Note: the PDK is modified. The flow below ran on ASAP7 with modified .lib files, in which the cells' delays, pin capacitances and power were randomly rescaled. The results are therefore not those of the original ASAP7. The other PDK files (.lef, .gds, wire RC) are unchanged.

### src/rtl/input_cal_seq.sv
// input_cal_seq: N-channel ADC calibrator (offset, gain, shift, saturate).
// One shared multiplier walks the channels once per sample strobe.
//
// Ports:
//   clk, rst        - clock, synchronous active-high reset
//   sample_strobe   - one-cycle pulse: new sample set on adc_in
//   adc_in          - raw signed samples, channel c at [c*W +: W]
//   bypass          - sampled with strobe: clamp only, no offset/gain
//   cal_we/waddr/wdata - coefficient write (2c = offset, 2c+1 = gain)
//   cal_out         - calibrated samples, same packing as adc_in
//   out_valid       - one-cycle pulse when cal_out updates
//   busy            - sample set in flight
//   overrun         - sticky: strobe seen while busy
module input_cal_seq #(
    parameter int N_CH     = 4,
    parameter int W        = 16,
    parameter int COEF_W   = 16,
    parameter int SHIFT    = 10,
    parameter int CLAMP_HI = 28000,
    parameter int CLAMP_LO = -28000
) (
    input  logic                         clk,
    input  logic                         rst,
    input  logic                         sample_strobe,
    input  logic [N_CH*W-1:0]            adc_in,
    input  logic                         bypass,
    input  logic                         cal_we,
    input  logic [$clog2(2*N_CH)-1:0]    cal_waddr,
    input  logic [COEF_W-1:0]            cal_wdata,
    output logic [N_CH*W-1:0]            cal_out,
    output logic                         out_valid,
    output logic                         busy,
    output logic                         overrun
);

    localparam int AW = $clog2(2*N_CH);
    localparam int PW = W + 1 + COEF_W;
    localparam int CW = (N_CH > 1) ? $clog2(N_CH) : 1;

    localparam logic signed [PW-1:0]     HI_P  = PW'(CLAMP_HI);
    localparam logic signed [PW-1:0]     LO_P  = PW'(CLAMP_LO);
    localparam logic signed [W-1:0]      HI_W  = W'(CLAMP_HI);
    localparam logic signed [W-1:0]      LO_W  = W'(CLAMP_LO);
    localparam logic signed [COEF_W-1:0] UNITY = COEF_W'(1 << SHIFT);

    typedef enum logic [1:0] {
        IDLE,
        RUN,
        DRAIN
    } state_t;

    state_t                    state;
    logic [CW-1:0]             cnt;
    logic [1:0]                dcnt;
    logic                      lat_byp;
    logic signed [W-1:0]       lat    [N_CH];
    logic signed [COEF_W-1:0]  off    [N_CH];
    logic signed [COEF_W-1:0]  gain   [N_CH];
    logic signed [W-1:0]       shadow [N_CH];

    // Stage 1: offset subtract, gain captured alongside
    logic                      s1_v;
    logic [CW-1:0]             s1_ch;
    logic                      s1_byp;
    logic signed [W:0]         s1_diff;
    logic signed [COEF_W-1:0]  s1_gain;

    // Stage 2: full-width product
    logic                      s2_v;
    logic [CW-1:0]             s2_ch;
    logic                      s2_byp;
    logic signed [PW-1:0]      s2_prod;

    // Stage 3 (combinational into shadow): shift and saturate.
    // Bypass carries the raw sample in s2_prod, so it skips the shift.
    logic signed [PW-1:0]      res_full;
    logic signed [W-1:0]       res_w;

    always_comb begin
        res_full = s2_byp ? s2_prod : (s2_prod >>> SHIFT);
        if (res_full > HI_P) begin
            res_w = HI_W;
        end else if (res_full < LO_P) begin
            res_w = LO_W;
        end else begin
            res_w = res_full[W-1:0];
        end
    end

    always_ff @(posedge clk) begin
        if (rst) begin
            state     <= IDLE;
            cnt       <= '0;
            dcnt      <= '0;
            lat_byp   <= 1'b0;
            s1_v      <= 1'b0;
            s1_ch     <= '0;
            s1_byp    <= 1'b0;
            s1_diff   <= '0;
            s1_gain   <= '0;
            s2_v      <= 1'b0;
            s2_ch     <= '0;
            s2_byp    <= 1'b0;
            s2_prod   <= '0;
            cal_out   <= '0;
            out_valid <= 1'b0;
            busy      <= 1'b0;
            overrun   <= 1'b0;
            for (int c = 0; c < N_CH; c++) begin
                lat[c]    <= '0;
                off[c]    <= '0;
                gain[c]   <= UNITY;
                shadow[c] <= '0;
            end
        end else begin
            out_valid <= 1'b0;

            // Coefficient writes land after this edge; any channel
            // reading the same entry this cycle sees the old value.
            // Addresses with no matching channel fall through.
            if (cal_we) begin
                for (int c = 0; c < N_CH; c++) begin
                    if (cal_waddr == AW'(2*c)) begin
                        off[c] <= cal_wdata;
                    end
                    if (cal_waddr == AW'(2*c + 1)) begin
                        gain[c] <= cal_wdata;
                    end
                end
            end

            // busy mirrors state != IDLE, so this covers the cycle
            // in which busy falls as well.
            if (sample_strobe && busy) begin
                overrun <= 1'b1;
            end

            // Stage 1 issue
            s1_v   <= (state == RUN);
            s1_ch  <= cnt;
            s1_byp <= lat_byp;
            if (state == RUN) begin
                s1_gain <= gain[cnt];
                if (lat_byp) begin
                    s1_diff <= (W+1)'(lat[cnt]);
                end else begin
                    s1_diff <= (W+1)'(lat[cnt]) - (W+1)'(off[cnt]);
                end
            end

            // Stage 2 multiply
            s2_v   <= s1_v;
            s2_ch  <= s1_ch;
            s2_byp <= s1_byp;
            if (s1_v) begin
                if (s1_byp) begin
                    s2_prod <= PW'(s1_diff);
                end else begin
                    s2_prod <= PW'(s1_diff) * PW'(s1_gain);
                end
            end

            // Stage 3 into shadow
            if (s2_v) begin
                shadow[s2_ch] <= res_w;
            end

            unique case (state)
                IDLE: begin
                    if (sample_strobe) begin
                        for (int c = 0; c < N_CH; c++) begin
                            lat[c] <= adc_in[c*W +: W];
                        end
                        lat_byp <= bypass;
                        cnt     <= '0;
                        busy    <= 1'b1;
                        state   <= RUN;
                    end
                end
                RUN: begin
                    if (cnt == CW'(N_CH - 1)) begin
                        dcnt  <= '0;
                        state <= DRAIN;
                    end else begin
                        cnt <= cnt + 1'b1;
                    end
                end
                DRAIN: begin
                    // Last channel reaches its shadow two edges after
                    // issue; publish the whole set on the edge after.
                    dcnt <= dcnt + 1'b1;
                    if (dcnt == 2'd2) begin
                        for (int c = 0; c < N_CH; c++) begin
                            cal_out[c*W +: W] <= shadow[c];
                        end
                        out_valid <= 1'b1;
                        busy      <= 1'b0;
                        state     <= IDLE;
                    end
                end
                default: begin
                    state <= IDLE;
                end
            endcase
        end
    end

endmodule
### config.mk
export PLATFORM = asap7
export DESIGN_NAME = input_cal_seq
export DESIGN_NICKNAME = d
export VERILOG_FILES = /design/src/rtl/input_cal_seq.sv
export SDC_FILE = /design/constraint.sdc
export NUM_CORES = 1
export LEC_CHECK = 0
export BUFFER_PORTS_ARGS = -buffer_cell BUFx2_ASAP7_75t_R
export CORE_ASPECT_RATIO = 1.4
export CORE_MARGIN = 0.5
export CORE_UTILIZATION = 60
export CORNER = TC
export DETAILED_ROUTE_END_ITERATION = 6
export PLACE_DENSITY = 0.8
export SLEW_MARGIN = 20
export SYNTH_ARGS = -nofsm -noshare
export SYNTH_HDL_FRONTEND = slang
export SYNTH_SLANG_ARGS = --single-unit
export TC_NLDM_LIB_FILES = /design/modified/asap7sc7p5t_AO_RVT_TT_nldm_211120.lib /design/modified/asap7sc7p5t_INVBUF_RVT_TT_nldm_220122.lib /design/modified/asap7sc7p5t_OA_RVT_TT_nldm_211120.lib /design/modified/asap7sc7p5t_SIMPLE_RVT_TT_nldm_211120.lib /design/modified/asap7sc7p5t_SEQ_RVT_TT_nldm_220123.lib
### constraint.sdc
# times in ps, capacitances in fF
create_clock -name clk -period 1110 [get_ports clk]
set_input_delay 222 -clock clk [delete_from_list [all_inputs] [get_ports clk]]
set_output_delay 222 -clock clk [all_outputs]
set_load 5 [all_outputs]
### asap7_excerpts/config.mk
# From asap7/config.mk (excerpt)
# The design's config.mk overrides what is set with ?=.
export DONT_USE_CELLS          = *x1p*_ASAP7* *xp*_ASAP7*
export DONT_USE_CELLS          += SDF* ICG*
export MIN_ROUTING_LAYER       ?= M2
export MIN_CLK_ROUTING_LAYER   ?= M4
export MAX_ROUTING_LAYER       ?= M7
### asap7_excerpts/tech.lef
# From asap7/lef/asap7_tech_1x_201209.lef (excerpt)
LAYER M1
  TYPE ROUTING ;
  DIRECTION VERTICAL ;
  PITCH 0.036 ;
  WIDTH 0.018 ;
END M1
LAYER M2
  TYPE ROUTING ;
  DIRECTION HORIZONTAL ;
  WIDTH 0.018 ;
  PITCH 0.045 0.036 ;
END M2
LAYER M3
  TYPE ROUTING ;
  DIRECTION VERTICAL ;
  PITCH 0.036 ;
  WIDTH 0.018 ;
END M3
LAYER M4
  TYPE ROUTING ;
  DIRECTION HORIZONTAL ;
  PITCH 0.048 ;
  WIDTH 0.024 ;
END M4
LAYER M5
  TYPE ROUTING ;
  DIRECTION VERTICAL ;
  PITCH 0.048 ;
  WIDTH 0.024 ;
END M5
LAYER M6
  TYPE ROUTING ;
  DIRECTION HORIZONTAL ;
  PITCH 0.064 ;
  WIDTH 0.032 ;
END M6
LAYER M7
  TYPE ROUTING ;
  DIRECTION VERTICAL ;
  PITCH 0.064 ;
  WIDTH 0.032 ;
  TYPE ROUTING ;
  DIRECTION VERTICAL ;
END M7
# From asap7/lef/asap7sc7p5t_28_R_1x_220121a.lef (excerpt)
SITE asap7sc7p5t
  CLASS CORE ;
  SIZE 0.054 BY 0.270 ;
END asap7sc7p5t
### asap7_excerpts/setRC.tcl
# From asap7/setRC.tcl (excerpt)
# Resistance in kohm and capacitance in fF, per um of wire. Final timing uses extracted values instead.
set_layer_rc -layer M2 -resistance 4.62311E-02 -capacitance 1.84542E-01
set_layer_rc -layer M3 -resistance 3.63251E-02 -capacitance 1.53955E-01
set_layer_rc -layer M4 -resistance 2.03083E-02 -capacitance 1.89434E-01
set_layer_rc -layer M5 -resistance 1.93005E-02 -capacitance 1.71593E-01
set_layer_rc -layer M6 -resistance 1.18619E-02 -capacitance 1.76146E-01
set_layer_rc -layer M7 -resistance 1.25311E-02 -capacitance 1.47030E-01
set_wire_rc -signal -resistance 3.23151E-02 -capacitance 1.73323E-01
set_wire_rc -clock -resistance 5.13971E-02 -capacitance 1.44549E-01
### asap7_excerpts/modified/cells.lib
/* modified .lib (not the original values) */
/* An excerpt, not the whole library; the values are the modified ones that the flow read. It holds,
   for a selection of cell families, the type with the most instances after synthesis of the first
   run. It also covers part of the worst setup path after synthesis of the first run. Some of that
   path's arcs have their delay table, with only the index points near the path's slews and loads.
   Where several tables fit an arc's edges, the slowest sets its delay; tables that set no delay on
   this path are left out. The other tables are samples, cut to their first index points. Units and
   nominal conditions, the same in each file, are given once. Other cells, attributes and tables are
   omitted. */
/* /design/modified/asap7sc7p5t_AO_RVT_TT_nldm_211120.lib (modified) */
library (asap7sc7p5t_AO_RVT_TT_nldm_211120) {
  delay_model : table_lookup;
  capacitive_load_unit (1,ff);
  leakage_power_unit : "1pW";
  time_unit : "1ps";
  voltage_unit : "1V";
  nom_voltage : 0.7;
  lu_table_template (delay_template_7x7_x1) {
    variable_1 : input_net_transition;
    variable_2 : total_output_net_capacitance;
  }
  cell (AO21x1_ASAP7_75t_R) {
    area : 0.08748;
    leakage_power () {
      value : 92.2131;
    }
    pin (Y) {
      direction : output;
      function : "(A1 * A2) + (B)";
      timing () {
        related_pin : "A2";
        timing_sense : positive_unate;
        timing_type : combinational;
        cell_rise (delay_template_7x7_x1) {
          index_1 ("5, 10, 20");
          index_2 ("0.72, 1.44");
          values ( \
            "13.6111, 16.2851", \
            "14.8467, 17.5153", \
            "17.1907, 19.8496" \
          );
        }
      }
    }
    pin (A1) {
      direction : input;
      capacitance : 0.66723;
    }
    pin (A2) {
      direction : input;
      capacitance : 0.684024;
    }
    pin (B) {
      direction : input;
      capacitance : 0.684884;
    }
  }
}
/* /design/modified/asap7sc7p5t_INVBUF_RVT_TT_nldm_220122.lib (modified) */
library (asap7sc7p5t_INVBUF_RVT_TT_nldm_211120) {
  lu_table_template (delay_template_7x7_x1) {
    variable_1 : input_net_transition;
    variable_2 : total_output_net_capacitance;
  }
  power_lut_template (power_template_7x7_x1) {
    variable_1 : input_transition_time;
    variable_2 : total_output_net_capacitance;
  }
  cell (BUFx2_ASAP7_75t_R) {
    area : 0.0729;
    leakage_power () {
      value : 105.048;
    }
    pin (Y) {
      direction : output;
      function : "A";
      timing () {
        related_pin : "A";
        timing_sense : positive_unate;
        timing_type : combinational;
        cell_rise (delay_template_7x7_x1) {
          index_1 ("10, 20, 40");
          index_2 ("1.44, 2.88, 5.76, 11.52, 23.04, 46.08");
          values ( \
            "16.6656, 19.5565, 24.9752, 35.1018, 55.192, 95.3278", \
            "19.5428, 22.4532, 27.7509, 37.8751, 58.0069, 98.1429", \
            "24.3136, 27.3152, 32.6682, 42.8357, 62.9158, 103.037" \
          );
        }
      }
    }
    pin (A) {
      direction : input;
      capacitance : 0.715934;
    }
  }
  cell (INVx1_ASAP7_75t_R) {
    area : 0.04374;
    leakage_power () {
      value : 37.8575;
    }
    pin (Y) {
      direction : output;
      function : "!A";
      timing () {
        related_pin : "A";
        timing_sense : negative_unate;
        timing_type : combinational;
        cell_fall (delay_template_7x7_x1) {
          index_1 ("10, 20, 40");
          index_2 ("0.72, 1.44, 2.88");
          values ( \
            "6.78746, 8.94045, 13.0564", \
            "8.89337, 11.7694, 16.1935", \
            "11.6767, 15.6839, 21.6332" \
          );
        }
      }
      internal_power () {
        related_pin : "A";
        rise_power (power_template_7x7_x1) {
          index_1 ("5, 10");
          index_2 ("0.72, 1.44");
          values ( \
            "0.122792, 0.126005", \
            "0.117399, 0.12043" \
          );
        }
      }
    }
    pin (A) {
      direction : input;
      capacitance : 0.725316;
    }
  }
}
/* /design/modified/asap7sc7p5t_OA_RVT_TT_nldm_211120.lib (modified) */
library (asap7sc7p5t_OA_RVT_TT_nldm_211120) {
  lu_table_template (delay_template_7x7_x1) {
    variable_1 : input_net_transition;
    variable_2 : total_output_net_capacitance;
  }
  cell (OA211x2_ASAP7_75t_R) {
    area : 0.11664;
    leakage_power () {
      value : 142.601;
    }
    pin (Y) {
      direction : output;
      function : "(A1 * B * C) + (A2 * B * C)";
      timing () {
        related_pin : "B";
        timing_sense : positive_unate;
        timing_type : combinational;
        when : "(A1 * A2 * C)";
        cell_fall (delay_template_7x7_x1) {
          index_1 ("5, 10");
          index_2 ("1.44, 2.88");
          values ( \
            "31.581, 35.1892", \
            "33.1519, 36.7903" \
          );
        }
      }
    }
    pin (A1) {
      direction : input;
      capacitance : 0.727257;
    }
    pin (A2) {
      direction : input;
      capacitance : 0.770193;
    }
    pin (B) {
      direction : input;
      capacitance : 0.58678;
    }
    pin (C) {
      direction : input;
      capacitance : 0.602636;
    }
  }
}
/* /design/modified/asap7sc7p5t_SIMPLE_RVT_TT_nldm_211120.lib (modified) */
library (asap7sc7p5t_SIMPLE_RVT_TT_nldm_211120) {
  lu_table_template (delay_template_7x7_x1) {
    variable_1 : input_net_transition;
    variable_2 : total_output_net_capacitance;
  }
  power_lut_template (power_template_7x7_x1) {
    variable_1 : input_transition_time;
    variable_2 : total_output_net_capacitance;
  }
  cell (AND2x2_ASAP7_75t_R) {
    area : 0.08748;
    leakage_power () {
      value : 65.9058;
    }
    pin (Y) {
      direction : output;
      function : "(A * B)";
    }
    pin (A) {
      direction : input;
      capacitance : 0.695989;
    }
    pin (B) {
      direction : input;
      capacitance : 0.757904;
    }
  }
  cell (AND4x1_ASAP7_75t_R) {
    area : 0.10206;
    pin (Y) {
      direction : output;
      function : "(A * B * C * D)";
      timing () {
        related_pin : "B";
        timing_sense : positive_unate;
        timing_type : combinational;
        cell_rise (delay_template_7x7_x1) {
          index_1 ("5, 10, 20");
          index_2 ("0.72, 1.44, 2.88");
          values ( \
            "20.719, 23.811, 28.9736", \
            "21.5077, 24.5824, 29.7489", \
            "23.122, 26.1893, 31.3484" \
          );
        }
      }
    }
    pin (A) {
      direction : input;
      capacitance : 0.856253;
    }
    pin (B) {
      direction : input;
      capacitance : 0.79563;
    }
    pin (C) {
      direction : input;
      capacitance : 0.790998;
    }
    pin (D) {
      direction : input;
      capacitance : 0.817602;
    }
  }
  cell (FAx1_ASAP7_75t_R) {
    area : 0.20412;
    leakage_power () {
      value : 129.435;
    }
    pin (CON) {
      direction : output;
      function : "(!A * !B) + (!A * !CI) + (!B * !CI)";
      internal_power () {
        related_pin : "CI";
        when : "(!A * B)";
        rise_power (power_template_7x7_x1) {
          index_1 ("5, 10, 20");
          index_2 ("0.72, 1.44, 2.88");
          values ( \
            "0.132715, 0.133231, 0.133719", \
            "0.131776, 0.13223, 0.13283", \
            "0.128912, 0.130288, 0.131139" \
          );
        }
      }
    }
    pin (SN) {
      direction : output;
      function : "(A * B * !CI) + (A * !B * CI) + (!A * B * CI) + (!A * !B * !CI)";
      timing () {
        related_pin : "CI";
        timing_sense : positive_unate;
        timing_type : combinational;
        when : "(!A * B)";
        cell_fall (delay_template_7x7_x1) {
          index_1 ("10, 20, 40");
          index_2 ("0.72, 1.44, 2.88, 5.76, 11.52, 23.04");
          values ( \
            "25.8549, 35.2362, 53.7224, 90.3972, 163.538, 309.528", \
            "27.8251, 37.1946, 55.9294, 92.5072, 165.626, 311.659", \
            "32.1673, 41.4499, 60.1608, 96.6158, 169.631, 316.049" \
          );
        }
      }
      timing () {
        related_pin : "CI";
        timing_sense : non_unate;
        timing_type : combinational;
        cell_fall (delay_template_7x7_x1) {
          index_1 ("10, 20, 40");
          index_2 ("0.72, 1.44, 2.88, 5.76, 11.52");
          values ( \
            "25.8549, 35.2362, 53.7224, 90.3972, 163.538", \
            "27.8251, 37.1946, 55.9294, 92.5072, 165.626", \
            "32.1673, 41.4499, 60.1608, 96.6158, 169.631" \
          );
        }
      }
    }
    pin (A) {
      direction : input;
      capacitance : 2.66736;
    }
    pin (B) {
      direction : input;
      capacitance : 2.9152;
    }
    pin (CI) {
      direction : input;
      capacitance : 2.18191;
    }
  }
  cell (NAND2x1_ASAP7_75t_R) {
    area : 0.08748;
    leakage_power () {
      value : 71.1637;
    }
    pin (Y) {
      direction : output;
      function : "(!A) + (!B)";
      timing () {
        related_pin : "B";
        timing_sense : negative_unate;
        timing_type : combinational;
        cell_fall (delay_template_7x7_x1) {
          index_1 ("5, 10, 20");
          index_2 ("0.72, 1.44, 2.88");
          values ( \
            "7.56587, 10.0453, 14.8726", \
            "9.44673, 11.9184, 16.7208", \
            "11.8503, 15.2062, 20.585" \
          );
        }
      }
    }
    pin (A) {
      direction : input;
      capacitance : 1.01989;
    }
    pin (B) {
      direction : input;
      capacitance : 1.02004;
    }
  }
  cell (NOR2x1_ASAP7_75t_R) {
    area : 0.08748;
    leakage_power () {
      value : 58.2646;
    }
    pin (Y) {
      direction : output;
      function : "(!A * !B)";
      timing () {
        related_pin : "A";
        timing_sense : negative_unate;
        timing_type : combinational;
        cell_rise (delay_template_7x7_x1) {
          index_1 ("5, 10");
          index_2 ("0.72, 1.44, 2.88");
          values ( \
            "10.3507, 13.4797, 19.6439", \
            "12.0276, 15.1813, 21.3775" \
          );
        }
      }
    }
    pin (A) {
      direction : input;
      capacitance : 1.472;
    }
    pin (B) {
      direction : input;
      capacitance : 1.49525;
    }
  }
  cell (OR3x1_ASAP7_75t_R) {
    area : 0.08748;
    leakage_power () {
      value : 46.4297;
    }
    pin (Y) {
      direction : output;
      function : "(A) + (B) + (C)";
      timing () {
        related_pin : "A";
        timing_sense : positive_unate;
        timing_type : combinational;
        cell_rise (delay_template_7x7_x1) {
          index_1 ("5, 10, 20");
          index_2 ("0.72, 1.44");
          values ( \
            "9.71243, 11.9464", \
            "10.9357, 13.1655", \
            "13.0344, 15.2696" \
          );
        }
      }
    }
    pin (A) {
      direction : input;
      capacitance : 0.745301;
    }
    pin (B) {
      direction : input;
      capacitance : 0.696858;
    }
    pin (C) {
      direction : input;
      capacitance : 0.697218;
    }
  }
  cell (XNOR2x2_ASAP7_75t_R) {
    area : 0.16038;
    leakage_power () {
      value : 201.056;
    }
    pin (Y) {
      direction : output;
      function : "(A * B) + (!A * !B)";
      timing () {
        related_pin : "B";
        timing_sense : negative_unate;
        timing_type : combinational;
        when : "!A";
        cell_fall (delay_template_7x7_x1) {
          index_1 ("40, 80, 160");
          index_2 ("2.88, 5.76, 11.52");
          values ( \
            "33.8933, 38.2844, 45.8965", \
            "38.0396, 42.4172, 49.9974", \
            "43.9029, 48.2955, 55.891" \
          );
        }
      }
    }
    pin (A) {
      direction : input;
      capacitance : 1.4298;
    }
    pin (B) {
      direction : input;
      capacitance : 1.38231;
    }
  }
}
/* /design/modified/asap7sc7p5t_SEQ_RVT_TT_nldm_220123.lib (modified) */
library (asap7sc7p5t_SEQ_RVT_TT_nldm_220123) {
  lu_table_template (delay_template_7x7) {
    variable_1 : input_net_transition;
    variable_2 : total_output_net_capacitance;
  }
  power_lut_template (passive_power_template_7x1) {
    variable_1 : input_transition_time;
  }
  cell (DFFHQNx1_ASAP7_75t_R) {
    area : 0.2916;
    leakage_power () {
      value : 179.195;
    }
    pin (QN) {
      direction : output;
      function : "IQN";
      timing () {
        related_pin : "CLK";
        timing_sense : non_unate;
        timing_type : rising_edge;
        cell_rise (delay_template_7x7) {
          index_1 ("5, 10, 20");
          index_2 ("0.72, 1.44");
          values ( \
            "45.0102, 49.6882", \
            "46.6668, 51.3501", \
            "49.7948, 54.4794" \
          );
        }
      }
    }
    pin (CLK) {
      direction : input;
      capacitance : 0.484231;
      internal_power () {
        when : "(!D * !QN)";
        fall_power (passive_power_template_7x1) {
          index_1 ("5, 10");
          values ( \
            "0.470546, 0.467732" \
          );
        }
      }
    }
    pin (D) {
      direction : input;
      capacitance : 0.569998;
    }
    ff (IQN,IQNN) {
      clocked_on : "CLK";
      next_state : "!D";
    }
  }
}
(results with the modified .lib)
# Cells and area after synthesis of the first run, for the excerpt's cell types
# lib_cell count total_area_um2
set synth_cell_usage {}
lappend synth_cell_usage {INVx1 717 31.362}
lappend synth_cell_usage {DFFHQNx1 406 118.390}
lappend synth_cell_usage {NOR2x1 321 28.081}
lappend synth_cell_usage {FAx1 251 51.234}
lappend synth_cell_usage {BUFx2 223 16.257}
lappend synth_cell_usage {OA211x2 194 22.628}
lappend synth_cell_usage {AO21x1 174 15.222}
lappend synth_cell_usage {NAND2x1 165 14.434}
lappend synth_cell_usage {OR3x1 128 11.197}
lappend synth_cell_usage {AND2x2 105 9.185}
lappend synth_cell_usage {XNOR2x2 83 13.312}
lappend synth_cell_usage {AND4x1 15 1.531}
lappend synth_cell_usage {{types not in the excerpt (32)} 767 92.598}
lappend synth_cell_usage {total 3549 425.430}

# Slew, load and delay along the worst setup path after synthesis of the first run
# Ideal clock, no wire load.
dict set report synth_path_start {
  kind {register to register}
  launch_clk_at_ps 0.0
}
# lib_cell pins edges in_slew_ps fanout load_fF arc_delay_ps
set synth_arcs {}
lappend synth_arcs {DFFHQNx1 {CLK to QN} {rise to rise} 0.0 1 0.72 43.3}
lappend synth_arcs {BUFx2 {A to Y} {rise to rise} 17.2 5 5.19 25.9}
lappend synth_arcs {BUFx2 {A to Y} {rise to rise} 23.4 10 12.23 40.0}
lappend synth_arcs {XNOR2x2 {B to Y} {rise to fall} 50.1 2 2.91 35.0}
lappend synth_arcs {XOR2x2 {B to Y} {fall to rise} 12.8 1 1.02 25.3}
lappend synth_arcs {NAND2x1 {B to Y} {rise to fall} 8.6 2 2.11 13.6}
lappend synth_arcs {BUFx2 {A to Y} {fall to fall} 22.7 10 12.92 39.6}
lappend synth_arcs {AO21x1 {A1 to Y} {fall to fall} 41.5 1 1.34 26.6}
lappend synth_arcs {AOI21x1 {A1 to Y} {fall to rise} 11.8 7 18.63 65.9}
lappend synth_arcs {FAx1 {A to SN} {rise to fall} 133.4 6 5.47 109.1}
lappend synth_arcs {INVx1 {A to Y} {fall to rise} 83.1 3 4.14 40.7}
lappend synth_arcs {FAx1 {A to CON} {rise to fall} 48.3 5 4.08 30.6}
lappend synth_arcs {FAx1 {CON to SN} {fall to rise} 44.7 1 0.73 15.4}
lappend synth_arcs {INVx1 {A to Y} {rise to fall} 27.7 1 2.18 15.9}
lappend synth_arcs {FAx1 {CI to SN} {fall to fall} 18.2 1 0.72 27.5}
lappend synth_arcs {INVx1 {A to Y} {fall to rise} 17.8 1 2.18 15.4}
lappend synth_arcs {FAx1 {CI to SN} {rise to fall} 20.4 4 5.94 94.9}
lappend synth_arcs {XOR2x2 {B to Y} {fall to rise} 79.3 4 3.41 42.1}
lappend synth_arcs {AND4x1 {B to Y} {rise to rise} 16.9 1 0.73 22.6}
lappend synth_arcs {INVx1 {A to Y} {rise to fall} 10.9 1 0.58 6.5}
lappend synth_arcs {OA211x2 {B to Y} {fall to fall} 6.3 1 0.84 30.5}
lappend synth_arcs {OA21x2 {B to Y} {fall to fall} 12.2 1 1.35 17.4}
lappend synth_arcs {XOR2x2 {A to Y} {fall to rise} 10.1 1 0.68 23.5}
lappend synth_arcs {AO21x1 {A2 to Y} {rise to rise} 7.1 1 0.60 13.7}
lappend synth_arcs {OA211x2 {C to Y} {rise to rise} 8.5 1 0.57 22.9}
dict set report synth_capture {
  t_arrival_ps 843.9
  t_required_ps 1091.2
  setup_slack_ps 247.3
}

(results with the modified .lib)
==> impl_metrics.ini, run 1 <==
[floorplan]
die_w_um = 23.5
io_pins = 155
die_area_um2 = 764
num_rows = 116
start_util = 0.605
fp.dieH_um = 32.5
coreArea_um2 = 704

[setup_path]
critPathBufInv = 4
endpoint_kind = flop
cpPeakStageDelay_ps = 121
criticalPathCategory = flop to flop
crit_start = s1_gain[4]
path_delay_family = adder cells
worst-endpoint-arrival_ps = 1016
reg2reg_from = s1_gain[4]
critical_path_required_ps = 1188
cp-start-kind = flop
path_max_fanout = 12
crit_path_cell_trace = NOR2x1 -> FAx1 -> INVx1 -> FAx1 -> INVx1 -> AND3x1 -> FAx1 -> XOR2x2 -> FAx1 -> INVx1 -> AND4x1 -> INVx1 -> AO211x2 -> AND4x1 -> OA211x2 -> OA31x2 -> OA31x2 -> XNOR2x2 -> AO21x1 -> OA211x2
slowest_stage = FAx1

[timing]
setup_viol = 0
setup_tns_ps = 0
worst_pin_slew_ps = 320
drv_slew = 4
skew_ps = 13.6
fmax_ghz = 1.07
relSlewSlack = -0.000647
min_period_ps = 937
rsz0062_at_grt = false
hold_violations = 0
whs_ps = 51.1
fin_crit_sh = 0.845

[yosys]
avgSynthCellArea_um2 = 0.120
yosysSeqAreaShare = 0.278
ys_ff_latch = 406
async_flop_share = 0
ys.flop_type = DFFHQNx1
syn_nets = 3888
syn_inst = 3549
synth_area_leaders = DFFHQNx1 (28%), FAx1 (12%), INVx1 (7.4%)
yosysWarnings = 1
synth_top_area_cell = DFFHQNx1
yosysUniqueCellTypes = 44
synth_top_cell_area_share = 0.278
syn_area_um2 = 425

[grt]
grt_pass1_wl_um = 13100
grt_overflow_total = 0
grt_usage = 0.128
grt_pass1_vias = 26435
grt_max_degree = 111

[clocking]
ctsHoldBuffers = 0
cts.sinks = 406
tritoncts = built
cts_resized = 0
root_buffer = BUFx8
clk_pin_slew_ps = 20
cts_made_buffers = 18
h-tree-depth = 1
cts_setup_buffers = 0
clockBufferDepth = 3
clkLatencyLatePin_ps = 90

[route]
drt_first_pass_iters = 4
routed_wl_um = 8070
drt_iter0_drc = 802
route.detailed.drc = 0
avgRoutedWirePerCell_um = 2.13
num_vias = 28041
routed_via_density = 7.41
antenna_left = 0

[power_and_ir_drop]
internal_power_uw = 608
ir_drop_mv = 1.24
clockPowerShare = 0.205
power.switching_uw = 548
switching_share = 0.474
cellLeakagePower_nw = 303
pwr_density_cell_nw_per_um2 = 2640
pwr-share-comb = 0.447
seqPwrFrac = 0.349

[placement]
port_buffers = 154
routabilityCongestion = 0.593
place_hpwl_um = 6150

[outcome]
violations = slew limit
outcome = finished, violations left

[finish]
diodes = 0
n_fill_cell = 3550
final_cell_mix = INVx1 (716), DFFHQNx1 (404), NOR2x1 (321)
drive_gt1_frac = 0.293
nets = 3877
layout_commonest_cell = INVx1
syn2layout_area_growth_pct = 2.95

[min_path]
hp-class = flop to flop
hp-start = s1_ch[0]

[flow_run]
maxCapViolCount = 0
-- flip-flops by register name, indices dropped and copies added, names as in the netlist, 2 cells and up, named ones only --
name / count
cal_out: 64
gain: 64
lat: 64
off: 64
shadow: 64
s2_prod: 33
s1_diff: 17
s1_gain: 16
cnt: 2
dcnt: 2
s1_ch: 2
s2_ch: 2
state: 2
-- Yosys cell counts, types with 83 or more instances --
| cell type | count |
|---|---|
| AND2x2 | 105 |
| NOR2x1 | 321 |
| OAI21x1 | 126 |
| BUFx2 | 223 |
| NAND2x1 | 165 |
| INVx1 | 717 |
| OA21x2 | 169 |
| DFFHQNx1 | 406 |
| OR2x2 | 97 |
| OR3x1 | 128 |
| OA211x2 | 194 |
| XNOR2x2 | 83 |
| FAx1 | 251 |
| AO21x1 | 174 |
-- per-layer routing --
| metal | up-vias | track usage | routed length [µm] |
|---|---|---|---|
| M2 | 15736 | 0.280 | 2740 |
| M7 | - | 0 | 0 |
| M6 | 0 | 0.000662 | 4 |
| M3 | 1440 | 0.297 | 4480 |
| M4 | 167 | 0.0209 | 669 |
| M5 | 2 | 0.0199 | 173 |
| M1 | 10696 | - | - |
-- power groups by stage --
| stage | registers, mW | logic [mW] | clock network (mW) |
|---|---|---|---|
| floorplan | 0.403 | 0.483 | 0 |
| global placement | 0.417 | 0.512 | 0 |
| detailed placement | 0.417 | 0.517 | 0 |
| CTS | 0.404 | 0.517 | 0.237 |
| global route | 0.404 | 0.541 | 0.249 |
| finish | 0.403 | 0.517 | 0.237 |
-- cells by family (layout without fill, tap and decap cells) --
kind of cell / Yosys count / in the layout / synth area share
buf+inv: 956 / 957 / 0.116
simple gates: 903 / 903 / 0.189
compound gates: 828 / 828 / 0.222
flops: 406 / 406 / 0.278
fa+ha+maj: 303 / 303 / 0.136
xor+xnor: 153 / 153 / 0.0577
-- final cells by class --
type	count	area, µm²	area share
clock buffers	21	5.60	0.0128
clock inverters	11	1.76	0.00403
inverters	719	31.5	0.0720
multi-input cells	2187	258	0.588
flip-flops and latches	406	118	0.270
well taps	232	6.77	0.0154
repair buffers	206	16.2	0.0370
-- stage by stage --
| step | cells | total power, mW | area (µm²) | utilization | worst slack [ps] |
|---|---|---|---|---|---|
| after CTS | 3782 | 1.16 | 438 | 0.623 | 176 |
| after global placement | 3748 | 0.929 | 430 | 0.612 | 193 |
| after floorplan | 3549 | 0.886 | 425 | - | 247 |
| after detailed placement | 3750 | 0.934 | 431 | 0.612 | 186 |
| after global routing | 3782 | 1.19 | 438 | 0.623 | 150 |
| final | 3782 | 1.16 | 438 | 0.623 | 173 |
-- worst paths after layout --
check           endpoint  slack, ps  depth (start not counted)
max          s2_prod[25]        173                         20
min reg2reg     s2_ch[0]         51                          1
max reg2reg  s2_prod[25]        173                         20
min             s2_ch[0]         51                          1
(Power assumes the default switching activity.)
==> run 2, diff against run 1 <==
--- a/config.mk
+++ b/config.mk
@@ -5,13 +5,14 @@
 export SDC_FILE = /design/constraint.sdc
 export NUM_CORES = 1
 export LEC_CHECK = 0
+export ABC_AREA = 1
 export BUFFER_PORTS_ARGS = -buffer_cell BUFx2_ASAP7_75t_R
 export CORE_ASPECT_RATIO = 1.4
 export CORE_MARGIN = 0.5
-export CORE_UTILIZATION = 60
+export CORE_UTILIZATION = 56
 export CORNER = TC
 export DETAILED_ROUTE_END_ITERATION = 6
-export PLACE_DENSITY = 0.8
+export PLACE_DENSITY = 0.79
 export SLEW_MARGIN = 20
 export SYNTH_ARGS = -nofsm -noshare
 export SYNTH_HDL_FRONTEND = slang
==> constraint.sdc (replaced) <==
# times in ps, capacitances in fF
create_clock -name clk -period 862 [get_ports clk]
set_input_delay 172.4 -clock clk [delete_from_list [all_inputs] [get_ports clk]]
set_output_delay 172.4 -clock clk [all_outputs]
set_load 5 [all_outputs]
(results with the modified .lib)
==> impl_metrics.ini, run 2 <==
[outcome]
outcome = finished, final reports clean

[placement]
place_hpwl_um = 6310
port_buffers = 154
routabilityCongestion = 0.639

[setup_path]
worst-endpoint-arrival_ps = 825
critical_path_required_ps = 934
criticalPathCategory = flop to flop
endpoint_kind = flop
cp-start-kind = flop
path_max_fanout = 20

[yosys]
post-synth-top-count-cell = INVx1
syn_inst = 3454
synth_top_cell_area_share = 0.290
synth_area_leaders = DFFHQNx1 (29%), FAx1 (13%), INVx1 (9.0%)
avgSynthCellArea_um2 = 0.118
ys_ff_latch = 406
async_flop_share = 0
ys.flop_type = DFFHQNx1
synth_common_cells = INVx1 (839), DFFHQNx1 (406), AND2x2 (390), FAx1 (251), AO21x1 (209)
yosysSeqAreaShare = 0.290
syn_area_um2 = 408
yosysUniqueCellTypes = 44
yosysWarnings = 1
syn_nets = 3793
synth_top_area_cell = DFFHQNx1

[timing]
rsz0062_at_grt = false
worst_pin_slew_ps = 242
fin_crit_sh = 0.873
relSlewSlack = 0.245
skew_ps = 12.3
drv_slew = 0
hold_violations = 0
setup_tns_ps = 0
fmax_ghz = 1.33
min_period_ps = 753
setup_viol = 0

[power_and_ir_drop]
clockPowerShare = 0.222
seqPwrFrac = 0.367
internal_power_uw = 743
cellLeakagePower_nw = 287
pwr-share-comb = 0.411
pwr_density_cell_nw_per_um2 = 3270
switching_share = 0.460
power.switching_uw = 632
ir_drop_mv = 1.60
total_power_mw = 1.38

[floorplan]
num_rows = 118
die_w_um = 23.8
io_pins = 155
coreArea_um2 = 724
start_util = 0.563
die_area_um2 = 784
fp.dieH_um = 32.9

[grt]
grt_pass1_wl_um = 12600
grt_pass1_vias = 25196
grt_overflow_total = 0
grt_max_degree = 66
grt_usage = 0.125

[route]
num_vias = 26845
routed_via_density = 7.24
wl_m2_um = 2510
routed_wl_um = 8010
drt_first_pass_iters = 4
antenna_left = 0
drt_iter0_drc = 689
route.detailed.drc = 0
route.m4.wl_um = 720
avgRoutedWirePerCell_um = 2.16
wl_m3_um = 4560

[clocking]
cts_resized = 0
root_buffer = BUFx8
tritoncts = built
clockBufferDepth = 3
h-tree-depth = 1
ctsHoldBuffers = 0
cts.sinks = 406
clk_pin_slew_ps = 17
cts_setup_buffers = 0
cts_made_buffers = 18
clkLatencyLatePin_ps = 91

[finish]
syn2layout_area_growth_pct = 3.28
diodes = 0
drive_gt1_frac = 0.280
layout_commonest_cell = INVx1
nets = 3800
final_cell_mix = INVx1 (837), DFFHQNx1 (404), AND2x2 (390)
n_fill_cell = 3724

[flow_run]
maxCapViolCount = 0

[min_path]
hp-class = flop to flop
## run 2: cell types whose count changed after synthesis, sizes merged, moves of 107 or more
cell / delta
AND2: +285
NOR2: -218
OA211: -190
AO32: +172
INV: +127
OR3: -107
## run 2: path summary, 6_finish.rpt
kind	start	end	slack, ps	depth (start not counted)
max reg2reg	s1_diff[3]	s2_prod[27]	109	22
min	s1_ch[0]	s2_ch[0]	47	1
max	s1_diff[3]	s2_prod[27]	109	22
min reg2reg	s1_ch[0]	s2_ch[0]	47	1
## run 2: logic make-up (layout without fill, tap and decap cells)
kind of cell               count (synthesis)  count (layout)  synth area share
buffers and inverters                   1030            1049             0.125
AOI/OAI and AO/OA                        863             863             0.236
and+or+nand+nor                          756             756             0.164
DFF                                      406             406             0.290
adders and majority gates                253             253             0.126
xor gates and xnor gates                 146             146            0.0575
## run 2: stage by stage
| step | setup slack, ps | util | hold slack, ps | cell area [µm²] | std cells |
|---|---|---|---|---|---|
| 2_1_floorplan | 165 | - | 48.9 | 408 | 3454 |
| 3_3_place_gp | 122 | 0.571 | 49.8 | 413 | 3675 |
| 3_5_place_dp | 114 | 0.571 | 50.1 | 414 | 3677 |
| 4_1_cts | 116 | 0.581 | 47.5 | 421 | 3709 |
| 5_1_grt | 82.5 | 0.581 | 49.0 | 421 | 3709 |
| 6_report | 109 | 0.581 | 46.8 | 421 | 3709 |
## run 2: critical path, stage by stage, from the launching register on
cell and delay, ps:
DFFHQNx1 66, INVx1 77, AND2x2 35, FAx1 53, INVx2 24, XOR2x2 32, AND3x1 26, FAx1 57
OR3x1 37, INVx1 19, FAx1 49, INVx1 38, AO31x2 31, AND3x2 23, OR2x2 17, AOI21x1 17
OAI21x1 22, AOI21x1 17, OAI21x1 32, AOI21x1 17, AOI21x1 16, NAND2x2 15, AOI21x1 10
## run 2: layout make-up
cell class	count	area, µm²	share of cell area
well taps	236	6.88	0.0163
clock inverters	11	1.82	0.00433
inverters	846	37.1	0.0882
multi-input cells	2018	238	0.566
repair buffers	171	12.9	0.0306
clock buffers	21	5.64	0.0134
flip-flops and latches	406	118	0.281
## run 2: layer usage
layer,vias to the layer above,part of all wire,GRT usage
M5,3,0.026,0.0226
M3,1374,0.57,0.299
M7,-,0.00050,0
M6,2,0,0
M1,10348,-,-
M4,124,0.090,0.0133
M2,14994,0.31,0.262
## run 2: power groups by stage
stage          Combinational [mW]  Sequential, mW  Clock, mW
2_1_floorplan               0.525           0.512          0
5_1_grt                     0.592           0.506      0.322
3_5_place_dp                0.565           0.522          0
6_report                    0.565           0.505      0.305
3_3_place_gp                0.560           0.522          0
4_1_cts                     0.566           0.506      0.307
==> run 3, diff against run 2 <==
--- a/config.mk
+++ b/config.mk
@@ -7,7 +7,6 @@
 export LEC_CHECK = 0
 export ABC_AREA = 1
 export BUFFER_PORTS_ARGS = -buffer_cell BUFx2_ASAP7_75t_R
-export CORE_ASPECT_RATIO = 1.4
 export CORE_MARGIN = 0.5
 export CORE_UTILIZATION = 56
 export CORNER = TC
(results with the modified .lib)
==> impl_metrics.ini, run 3 (synthesis results as in run 2) <==
[outcome]
outcome = finished, final reports clean

[finish]
regArea_um2 = 118
drive_gt1_frac = 0.280
final_cell_mix = INVx1 (837), DFFHQNx1 (404), AND2x2 (390)
syn2layout_area_growth_pct = 3.41
diodes = 0
n_fill_cell = 3756
layout_commonest_cell = INVx1
nets = 3801
design_area_um2 = 422
multi_input_area_um2 = 238

[clocking]
tritoncts = built
cts_resized = 0
cts.sinks = 406
root_buffer = BUFx8
ctsHoldBuffers = 0
cts_setup_buffers = 0
cts_made_buffers = 19
h-tree-depth = 1
clkLatencyLatePin_ps = 94
clk_pin_slew_ps = 19
clockBufferDepth = 3

[floorplan]
die_w_um = 28.0
die_area_um2 = 783
fp.dieH_um = 28.0
io_pins = 155
start_util = 0.567
num_rows = 99
coreArea_um2 = 719

[power_and_ir_drop]
pwr_density_cell_nw_per_um2 = 3260
ir_drop_mv = 1.99
cellLeakagePower_nw = 287

[grt]
grt_pass1_vias = 25147
grt_pass1_wl_um = 12700
grt_usage = 0.122
grt_max_degree = 90
grt_overflow_total = 0

[route]
avgRoutedWirePerCell_um = 2.14
antenna_left = 0
drt_iter0_drc = 773
route.m4.wl_um = 932
routed_wl_um = 7950
drt_first_pass_iters = 4
wl_m3_um = 4100
wl_m2_um = 2760
route.detailed.drc = 0
routed_via_density = 7.36
num_vias = 27371

[setup_path]
criticalPathCategory = flop to flop
cp-start-kind = flop
worst-endpoint-arrival_ps = 825
slowest_stage = FAx1
critical_path_required_ps = 930
endpoint_kind = flop
crit_path_cell_trace = INVx1 -> OA21x2 -> OA21x2 -> XOR2x2 -> AO21x1 -> FAx1 -> INVx1 -> FAx1 -> INVx1 -> FAx1 -> INVx1 -> FAx1 -> XOR2x2 -> AND2x2 -> AND2x2 -> AO221x1 -> AOI21x1 -> AOI21x1 -> NAND2x1 -> AOI21x1
path_max_fanout = 18
cpPeakStageDelay_ps = 81

[placement]
dpl_worst_slack_ps = 114
place_hpwl_um = 6190
routabilityCongestion = 0.614
port_buffers = 154
place_area_um2 = 414

[min_path]
hp-class = flop to flop

[timing]
hold_violations = 0
setup_tns_ps = 0
setup_viol = 0
fmax_ghz = 1.32
relSlewSlack = 0.0267
fin_crit_sh = 0.879
min_period_ps = 758
drv_slew = 0
setup_ws_ps = 104
worst_pin_slew_ps = 311
skew_ps = 13.1
rsz0062_at_grt = false

[flow_run]
maxCapViolCount = 0
## run 3: cell type report
class,count,share of cell area
Clock inverter,8,0.00322
Inverter,846,0.0881
Multi-Input combinational cell,2018,0.565
Timing Repair Buffer,171,0.0310
Sequential cell,406,0.281
Tap cell,248,0.0172
Clock buffer,24,0.0146
## run 3: metal layers
metal	up-vias	GRT usage
M1	10352	-
M2	15223	0.288
M3	1668	0.260
M4	126	0.0266
M5	2	0.0144
M6	0	0
M7	-	0
## run 3: power breakdown
group          internal, mW  total (mW)  switching [mW]
registers             0.480       0.503          0.0223
logic                 0.165       0.568           0.402
clock network         0.101       0.302           0.200
total                 0.747        1.37           0.625
## run 3: worst max-delay path: cells and delay by family, from the launching register on
family                   cells  cell delay (ps)
buffers and inverters        4              137
XOR/XNOR                     2               72
AO/OA/AOI/OAI                7              197
flip-flops                   1               61
AND/OR/NAND/NOR              3               48
adder cells (fa/ha/maj)      4              213
## run 3: worst paths after layout
path               from     endpoint  slack (ps)  cells after the start
max          s1_gain[3]  s2_prod[32]         104                     20
min            s1_ch[1]     s2_ch[1]          47                      1
max reg2reg  s1_gain[3]  s2_prod[32]         104                     20
min reg2reg    s1_ch[1]     s2_ch[1]          47                      1
## run 3: through the flow
stage          instances  utilization  hold WS (ps)  total power, mW
3_5_place_dp        3687        0.575          50.1             1.09
5_1_grt             3721        0.586          50.6             1.42
3_3_place_gp        3687        0.575          50.0             1.08
2_1_floorplan       3454            -          48.9             1.04
6_report            3721        0.586          46.7             1.37
4_1_cts             3719        0.586          45.1             1.38
